===== src/rtl/ram_port_arbiter_if.sv =====
// ram_port_arbiter_if: cpu, uart-programmer and ram signal bundle around the ram port arbiter
// slave modport: the arbiter side (takes requests and ram read data, drives grants, responses, ram command)
// master modport: the environment side (requesters plus the ram itself)
interface ram_port_arbiter_if #(
    parameter int ADDR_W = 14,
    parameter int DATA_W = 32
);
    logic              cpu_req;
    logic              cpu_we;
    logic [ADDR_W-1:0] cpu_adr;
    logic [DATA_W-1:0] cpu_wdata;
    logic              cpu_gnt;
    logic              cpu_rvalid;
    logic [DATA_W-1:0] cpu_rdata;
    logic              upg_req;
    logic              upg_we;
    logic              upg_lock;
    logic [ADDR_W-1:0] upg_adr;
    logic [DATA_W-1:0] upg_wdata;
    logic              upg_gnt;
    logic              upg_rvalid;
    logic [DATA_W-1:0] upg_rdata;
    logic              ram_en;
    logic              ram_wen;
    logic [ADDR_W-1:0] ram_adr;
    logic [DATA_W-1:0] ram_dat_o;
    logic [DATA_W-1:0] ram_dat_i;

    modport slave (
        input  cpu_req, cpu_we, cpu_adr, cpu_wdata,
        output cpu_gnt, cpu_rvalid, cpu_rdata,
        input  upg_req, upg_we, upg_lock, upg_adr, upg_wdata,
        output upg_gnt, upg_rvalid, upg_rdata,
        output ram_en, ram_wen, ram_adr, ram_dat_o,
        input  ram_dat_i
    );

    modport master (
        output cpu_req, cpu_we, cpu_adr, cpu_wdata,
        input  cpu_gnt, cpu_rvalid, cpu_rdata,
        output upg_req, upg_we, upg_lock, upg_adr, upg_wdata,
        input  upg_gnt, upg_rvalid, upg_rdata,
        input  ram_en, ram_wen, ram_adr, ram_dat_o,
        output ram_dat_i
    );
endinterface


===== src/rtl/ram_port_arbiter.sv =====
// ram_port_arbiter: shares one synchronous data RAM between the CPU and the UART programmer
// clock: rising-edge clock; reset: synchronous active-high reset
// bus (slave): cpu_*/upg_* requests and responses, ram_* command out and ram_dat_i read data in
module ram_port_arbiter #(
    parameter int ADDR_W    = 14,
    parameter int DATA_W    = 32,
    parameter int MAX_BURST = 8
) (
    input logic               clock,
    input logic               reset,
    ram_port_arbiter_if.slave bus
);
    localparam int CNT_W = $clog2(MAX_BURST + 1);

    typedef enum logic {ARB, BURST} state_t;

    state_t            state_q, state_d;
    logic              last_q, last_d;
    logic [CNT_W-1:0]  cnt_q, cnt_d;
    logic              tag_v_q, tag_v_d;
    logic              tag_o_q, tag_o_d;
    logic              cpu_g, upg_g;
    logic              cpu_rv, upg_rv;
    logic [ADDR_W-1:0] adr_g;
    logic [DATA_W-1:0] wdata_g;

    // last_q: 1 = upg won the last arbitrated grant, 0 = cpu
    always_comb begin
        state_d = state_q;
        last_d  = last_q;
        cnt_d   = cnt_q;
        cpu_g   = 1'b0;
        upg_g   = 1'b0;
        if (state_q == ARB) begin
            upg_g = bus.upg_req && !(bus.cpu_req && last_q);
            cpu_g = bus.cpu_req && !upg_g;
            if (cpu_g || upg_g)
                last_d = upg_g;
            // with MAX_BURST of 1 the first locked grant already exhausts the burst
            if (upg_g && bus.upg_lock && MAX_BURST > 1) begin
                state_d = BURST;
                cnt_d   = CNT_W'(1);
            end
        end else begin
            upg_g = bus.upg_req;
            cpu_g = bus.cpu_req && !bus.upg_req;
            if (!bus.upg_lock) begin
                state_d = ARB;
                cnt_d   = '0;
            end else if (upg_g) begin
                // a full burst hands the next contested slot to the cpu
                if (int'(cnt_q) + 1 >= MAX_BURST) begin
                    state_d = ARB;
                    cnt_d   = '0;
                    last_d  = 1'b1;
                end else begin
                    cnt_d = cnt_q + 1'b1;
                end
            end
        end
        if (reset) begin
            cpu_g = 1'b0;
            upg_g = 1'b0;
        end
        tag_v_d = (cpu_g && !bus.cpu_we) || (upg_g && !bus.upg_we);
        tag_o_d = upg_g;
    end

    always_ff @(posedge clock) begin
        if (reset) begin
            state_q <= ARB;
            last_q  <= 1'b1;
            cnt_q   <= '0;
            tag_v_q <= 1'b0;
            tag_o_q <= 1'b0;
        end else begin
            state_q <= state_d;
            last_q  <= last_d;
            cnt_q   <= cnt_d;
            tag_v_q <= tag_v_d;
            tag_o_q <= tag_o_d;
        end
    end

    assign adr_g   = cpu_g ? bus.cpu_adr : upg_g ? bus.upg_adr : '0;
    assign wdata_g = cpu_g ? bus.cpu_wdata : upg_g ? bus.upg_wdata : '0;

    // a read tag still pending when reset arrives is dropped, not answered
    assign cpu_rv = tag_v_q && !tag_o_q && !reset;
    assign upg_rv = tag_v_q && tag_o_q && !reset;

    assign bus.cpu_gnt    = cpu_g;
    assign bus.upg_gnt    = upg_g;
    assign bus.ram_en     = cpu_g || upg_g;
    assign bus.ram_wen    = cpu_g ? bus.cpu_we : (upg_g && bus.upg_we);
    assign bus.ram_adr    = adr_g;
    assign bus.ram_dat_o  = wdata_g;
    assign bus.cpu_rvalid = cpu_rv;
    assign bus.upg_rvalid = upg_rv;
    assign bus.cpu_rdata  = cpu_rv ? bus.ram_dat_i : '0;
    assign bus.upg_rdata  = upg_rv ? bus.ram_dat_i : '0;
endmodule

===== src/flat_wrapper.sv =====
// flat-port wrapper written by rule: the top's interface ports become plain ports
module ram_port_arbiter_flat 
#(
    parameter int ADDR_W    = 14,
    parameter int DATA_W    = 32,
    parameter int MAX_BURST = 8
)
  (clock, reset, bus_cpu_req, bus_cpu_we, bus_cpu_adr, bus_cpu_wdata, bus_cpu_gnt, bus_cpu_rvalid, bus_cpu_rdata, bus_upg_req, bus_upg_we, bus_upg_lock, bus_upg_adr, bus_upg_wdata, bus_upg_gnt, bus_upg_rvalid, bus_upg_rdata, bus_ram_en, bus_ram_wen, bus_ram_adr, bus_ram_dat_o, bus_ram_dat_i);
  ram_port_arbiter_if #(.ADDR_W(ADDR_W), .DATA_W(DATA_W)) bus_i ();
  input logic clock;
  input logic reset;
  input wire logic [$bits(bus_i.cpu_req)-1:0] bus_cpu_req;
  input wire logic [$bits(bus_i.cpu_we)-1:0] bus_cpu_we;
  input wire logic [$bits(bus_i.cpu_adr)-1:0] bus_cpu_adr;
  input wire logic [$bits(bus_i.cpu_wdata)-1:0] bus_cpu_wdata;
  output wire logic [$bits(bus_i.cpu_gnt)-1:0] bus_cpu_gnt;
  output wire logic [$bits(bus_i.cpu_rvalid)-1:0] bus_cpu_rvalid;
  output wire logic [$bits(bus_i.cpu_rdata)-1:0] bus_cpu_rdata;
  input wire logic [$bits(bus_i.upg_req)-1:0] bus_upg_req;
  input wire logic [$bits(bus_i.upg_we)-1:0] bus_upg_we;
  input wire logic [$bits(bus_i.upg_lock)-1:0] bus_upg_lock;
  input wire logic [$bits(bus_i.upg_adr)-1:0] bus_upg_adr;
  input wire logic [$bits(bus_i.upg_wdata)-1:0] bus_upg_wdata;
  output wire logic [$bits(bus_i.upg_gnt)-1:0] bus_upg_gnt;
  output wire logic [$bits(bus_i.upg_rvalid)-1:0] bus_upg_rvalid;
  output wire logic [$bits(bus_i.upg_rdata)-1:0] bus_upg_rdata;
  output wire logic [$bits(bus_i.ram_en)-1:0] bus_ram_en;
  output wire logic [$bits(bus_i.ram_wen)-1:0] bus_ram_wen;
  output wire logic [$bits(bus_i.ram_adr)-1:0] bus_ram_adr;
  output wire logic [$bits(bus_i.ram_dat_o)-1:0] bus_ram_dat_o;
  input wire logic [$bits(bus_i.ram_dat_i)-1:0] bus_ram_dat_i;
  assign bus_i.cpu_req = bus_cpu_req;
  assign bus_i.cpu_we = bus_cpu_we;
  assign bus_i.cpu_adr = bus_cpu_adr;
  assign bus_i.cpu_wdata = bus_cpu_wdata;
  assign bus_cpu_gnt = bus_i.cpu_gnt;
  assign bus_cpu_rvalid = bus_i.cpu_rvalid;
  assign bus_cpu_rdata = bus_i.cpu_rdata;
  assign bus_i.upg_req = bus_upg_req;
  assign bus_i.upg_we = bus_upg_we;
  assign bus_i.upg_lock = bus_upg_lock;
  assign bus_i.upg_adr = bus_upg_adr;
  assign bus_i.upg_wdata = bus_upg_wdata;
  assign bus_upg_gnt = bus_i.upg_gnt;
  assign bus_upg_rvalid = bus_i.upg_rvalid;
  assign bus_upg_rdata = bus_i.upg_rdata;
  assign bus_ram_en = bus_i.ram_en;
  assign bus_ram_wen = bus_i.ram_wen;
  assign bus_ram_adr = bus_i.ram_adr;
  assign bus_ram_dat_o = bus_i.ram_dat_o;
  assign bus_i.ram_dat_i = bus_ram_dat_i;
  ram_port_arbiter #(.ADDR_W(ADDR_W), .DATA_W(DATA_W), .MAX_BURST(MAX_BURST)) u_core (.clock(clock), .reset(reset), .bus(bus_i));
endmodule

===== config.mk =====
export PLATFORM = asap7
export DESIGN_NAME = ram_port_arbiter_flat
export DESIGN_NICKNAME = d
export VERILOG_FILES = /design/src/rtl/ram_port_arbiter_if.sv /design/src/rtl/ram_port_arbiter.sv /design/src/flat_wrapper.sv
export SDC_FILE = /design/constraint.sdc
export NUM_CORES = 1
export LEC_CHECK = 0
export CAP_MARGIN = 15
export CORE_AREA = 1 1 7.6 7.8
export CORNER = TC
export DETAILED_ROUTE_END_ITERATION = 8
export DIE_AREA = 0 0 8.6 8.8
export DONT_BUFFER_PORTS = 1
export MAX_ROUTING_LAYER = M5
export PLACE_DENSITY_LB_ADDON = 0.3
export SLEW_MARGIN = 0
export SYNTH_ARGS = -nofsm -noshare
export SYNTH_HDL_FRONTEND = slang
export SYNTH_SLANG_ARGS = --single-unit

===== constraint.sdc =====
# times in ps, capacitances in fF
create_clock -name clock -period 280 [get_ports clock]
set_input_delay 56 -clock clock [delete_from_list [all_inputs] [get_ports clock]]
set_output_delay 56 -clock clock [all_outputs]
set_load 0.5 [all_outputs]

==> results.py <==
metrics = {
    "timing": {
        "slew_violations": 0,
        "fin_skew_ps": 1.82,
        "finalCriticalPeriod_ps": 275,
        "tightest_slew_ps": 68.9,
        "setup_viol": 0,
        "max_freq_ghz": 3.63,
        "hold_viol": 0,
        "period_share": 0.983,
        "relSlewSlack": 0.785,
    },
    "logic_synthesis": {
        "synth_seq_area_share": 0.0970,
        "ys_ff_latch": 7,
        "async_flop_share": 0,
        "ys.flop_type": "DFFHQNx1",
        "synth_area_leader_cell": "AO22x2",
        "syn-num-nets": 312,
        "synth_most_common_cell": "AND2x2",
        "syn_inst": 181,
        "yosysWarnings": 1,
        "postSynthAreaPerCell_um2": 0.116,
        "synth_area_um2": 21.0,
        "synth.area.top_cells": "AO22x2 33%, AND2x2 27%, DFFHQNx1 9.7%, BUFx6f 6.2%, BUFx2 3.5%",
        "synth_common_cells": "65 x AND2x2, 48 x AO22x2, 10 x BUFx2, 9 x BUFx6f, 9 x INVx1",
        "synth.distinct_cells": 25,
        "synth_top_area_frac": 0.333,
    },
    "worst_setup_path": {
        "critPathMaxFanout": 24,
        "endpoint": "bus_ram_adr[2]",
        "reg2regPathDepth": 5,
        "critPathLaunchType": "flip-flop",
        "r2r_end": "u_core.cnt_q[0]",
        "arrival_ps": 219,
        "r2r_setup_slack_ps": 69,
        "critPathKind": "flip-flop to output port",
        "startpoint": "u_core.last_q",
        "rr_startpoint": "u_core.state_q",
        "required_ps": 224,
        "cp-end-kind": "output port",
    },
    "drt": {
        "viasPerCell": 8.57,
        "wirelength_um": 836,
        "wl_per_cell_um": 3.73,
        "via_count": 1919,
        "ant_nets": 0,
        "firstDrtPassIters": 4,
        "drc": 0,
        "drt_iter0_drc": 10,
    },
    "run_status": {
        "run_status": "complete, no violations",
    },
    "cells_and_area": {
        "diodes": 0,
        "nets": 308,
        "layout-drive-gt1-share": 0.795,
        "fill_cells": 209,
        "syn_to_final_growth_pct": 6.44,
        "post-route-util": 0.529,
    },
    "global_routing": {
        "grt_use_total": 0.159,
        "first_global_vias": 1842,
        "grt_pass1_wl_um": 1120,
        "grt_max_degree": 51,
        "grt_remaining_overflow": 0,
    },
    "die": {
        "initial_utilization": 0.497,
        "die_area_um2": 75.7,
        "die_y_um": 8.80,
        "design.core.area_um2": 42.3,
        "io_pins": 247,
        "row_count": 24,
        "die_x_um": 8.60,
    },
    "cts": {
        "cts_tree": "built",
        "htreeDepth": 1,
        "cts_num_sinks": 7,
        "clkLatencyLatePin_ps": 37,
        "cts-root-buf": "BUFx2",
        "path_clk_slew_ps": 15,
        "clockBufferDepth": 2,
        "numCtsBuffers": 3,
    },
    "placed_design": {
        "dp_hpwl_um": 725,
        "gp_congestion": 0.731,
        "portBuffers": 0,
    },
    "power": {
        "power_density_nw_per_um2": 4800,
        "p_leak_nw": 23.1,
        "total_power_mw": 0.108,
        "peakVddDrop_uv": 972,
    },
    "flow_run": {
        "max-cap-violations": 0,
    },
    "min_path": {
        "hold_class": "input pin to flip-flop",
    },
}
-- per-stage QoR --
stage | instance area [um2] | worst slack [ps] | hold slack [ps] | instances | TNS (ps)
after floorplan | 21.0 | 28.9 | 51.7 | 181 | 0
after global placement | 21.0 | 25.7 | 52.8 | 215 | 0
after detailed placement | 21.0 | 22.6 | 52.8 | 215 | 0
after CTS | 21.4 | -1.87 | 11.1 | 219 | -55.8
after global routing | 22.4 | -0.436 | 10.2 | 224 | -1.59
final | 22.4 | 4.75 | 11.5 | 224 | 0
-- flip-flops by register name, summed over array words and instances, names as in the netlist --
name	flops
u_core.cnt_q	3
u_core.last_q	1
u_core.tag_o_q	1
u_core.state_q	1
u_core.tag_v_q	1
-- logic make-up after synthesis --
| family | after synthesis | synth area share |
|---|---|---|
| flip-flops | 7 | 0.0970 |
| buffers and inverters | 31 | 0.126 |
| AND/OR/NAND/NOR | 81 | 0.356 |
| AO/OA/AOI/OAI | 62 | 0.421 |
-- cell type report --
| cell class | count | area, um2 | share of cell area |
|---|---|---|---|
| Clock buffer | 4 | 0.292 | 0.0130 |
| Inverter | 11 | 0.539 | 0.0241 |
| Multi-Input combinational cell | 143 | 16.6 | 0.740 |
| Sequential cell | 7 | 2.04 | 0.0911 |
| Tap cell | 48 | 1.40 | 0.0625 |
| Timing Repair Buffer | 11 | 1.55 | 0.0690 |
-- cells in the final DEF, fill, tap and decap left out --
master / instances
AO22x2: 48
NAND2x1: 1
OR3x1: 1
DFFHQNx1: 7
OR5x1: 1
OA21x2: 2
NOR2x1: 2
BUFx6f: 4
OA211x2: 1
AND3x4: 2
BUFx3: 5
AND5x1: 2
OA31x2: 2
AO21x1: 4
NOR3x1: 1
BUFx2: 4
AND3x1: 2
AND2x2: 65
AO21x2: 1
INVx2: 2
BUFx12f: 2
AOI211x1: 3
INVx1: 8
OAI21x1: 1
AND4x1: 3
NOR3x2: 1
INVx3: 1
-- worst max-delay path, stage by stage, from the launching register on --
cell,delay [ps]
DFFHQNx1,53
INVx2,16
AND3x4,30
NOR3x2,20
BUFx6f,30
AO22x2,30
-- worst min path at each step --
stage | start | to | slack, ps | cells after the start
3_5_place_dp | reset | u_core.cnt_q[0] | 53 | 1
2_1_floorplan | reset | u_core.cnt_q[0] | 52 | 1
6_report | reset | u_core.cnt_q[0] | 11 | 1
5_1_grt | reset | u_core.cnt_q[0] | 10 | 1
4_1_cts | reset | u_core.cnt_q[0] | 11 | 1
3_3_place_gp | reset | u_core.cnt_q[0] | 53 | 1
-- per-layer routing --
metal / vias up / GRT usage / wire length [um]
M4: 124 / 0.165 / 226
M5: 0 / 0.0983 / 121
M1: 638 / - / -
M3: 326 / 0.175 / 281
M6: 0 / - / 0
M7: - / - / 0
M2: 831 / 0.184 / 206
-- report_power, final --
group / internal (mW) / switching [mW] / total (mW)
clock: 0.0144 / 0.0112 / 0.0256
combinational: 0.0270 / 0.0219 / 0.0489
sequential: 0.0316 / 0.00151 / 0.0331
-- repair_timing --
| item | in CTS | in global routing |
|---|---|---|
| setup buffers | 0 | 1 |
| pin swaps | 0 | 4 |
| resized for setup | 4 | 15 |
| hold buffers | 0 | 0 |
| cloned | 0 | 4 |
| setup endpoints to repair | 48 | 48 |
Note: power is estimated with default switching activity, not from simulation.
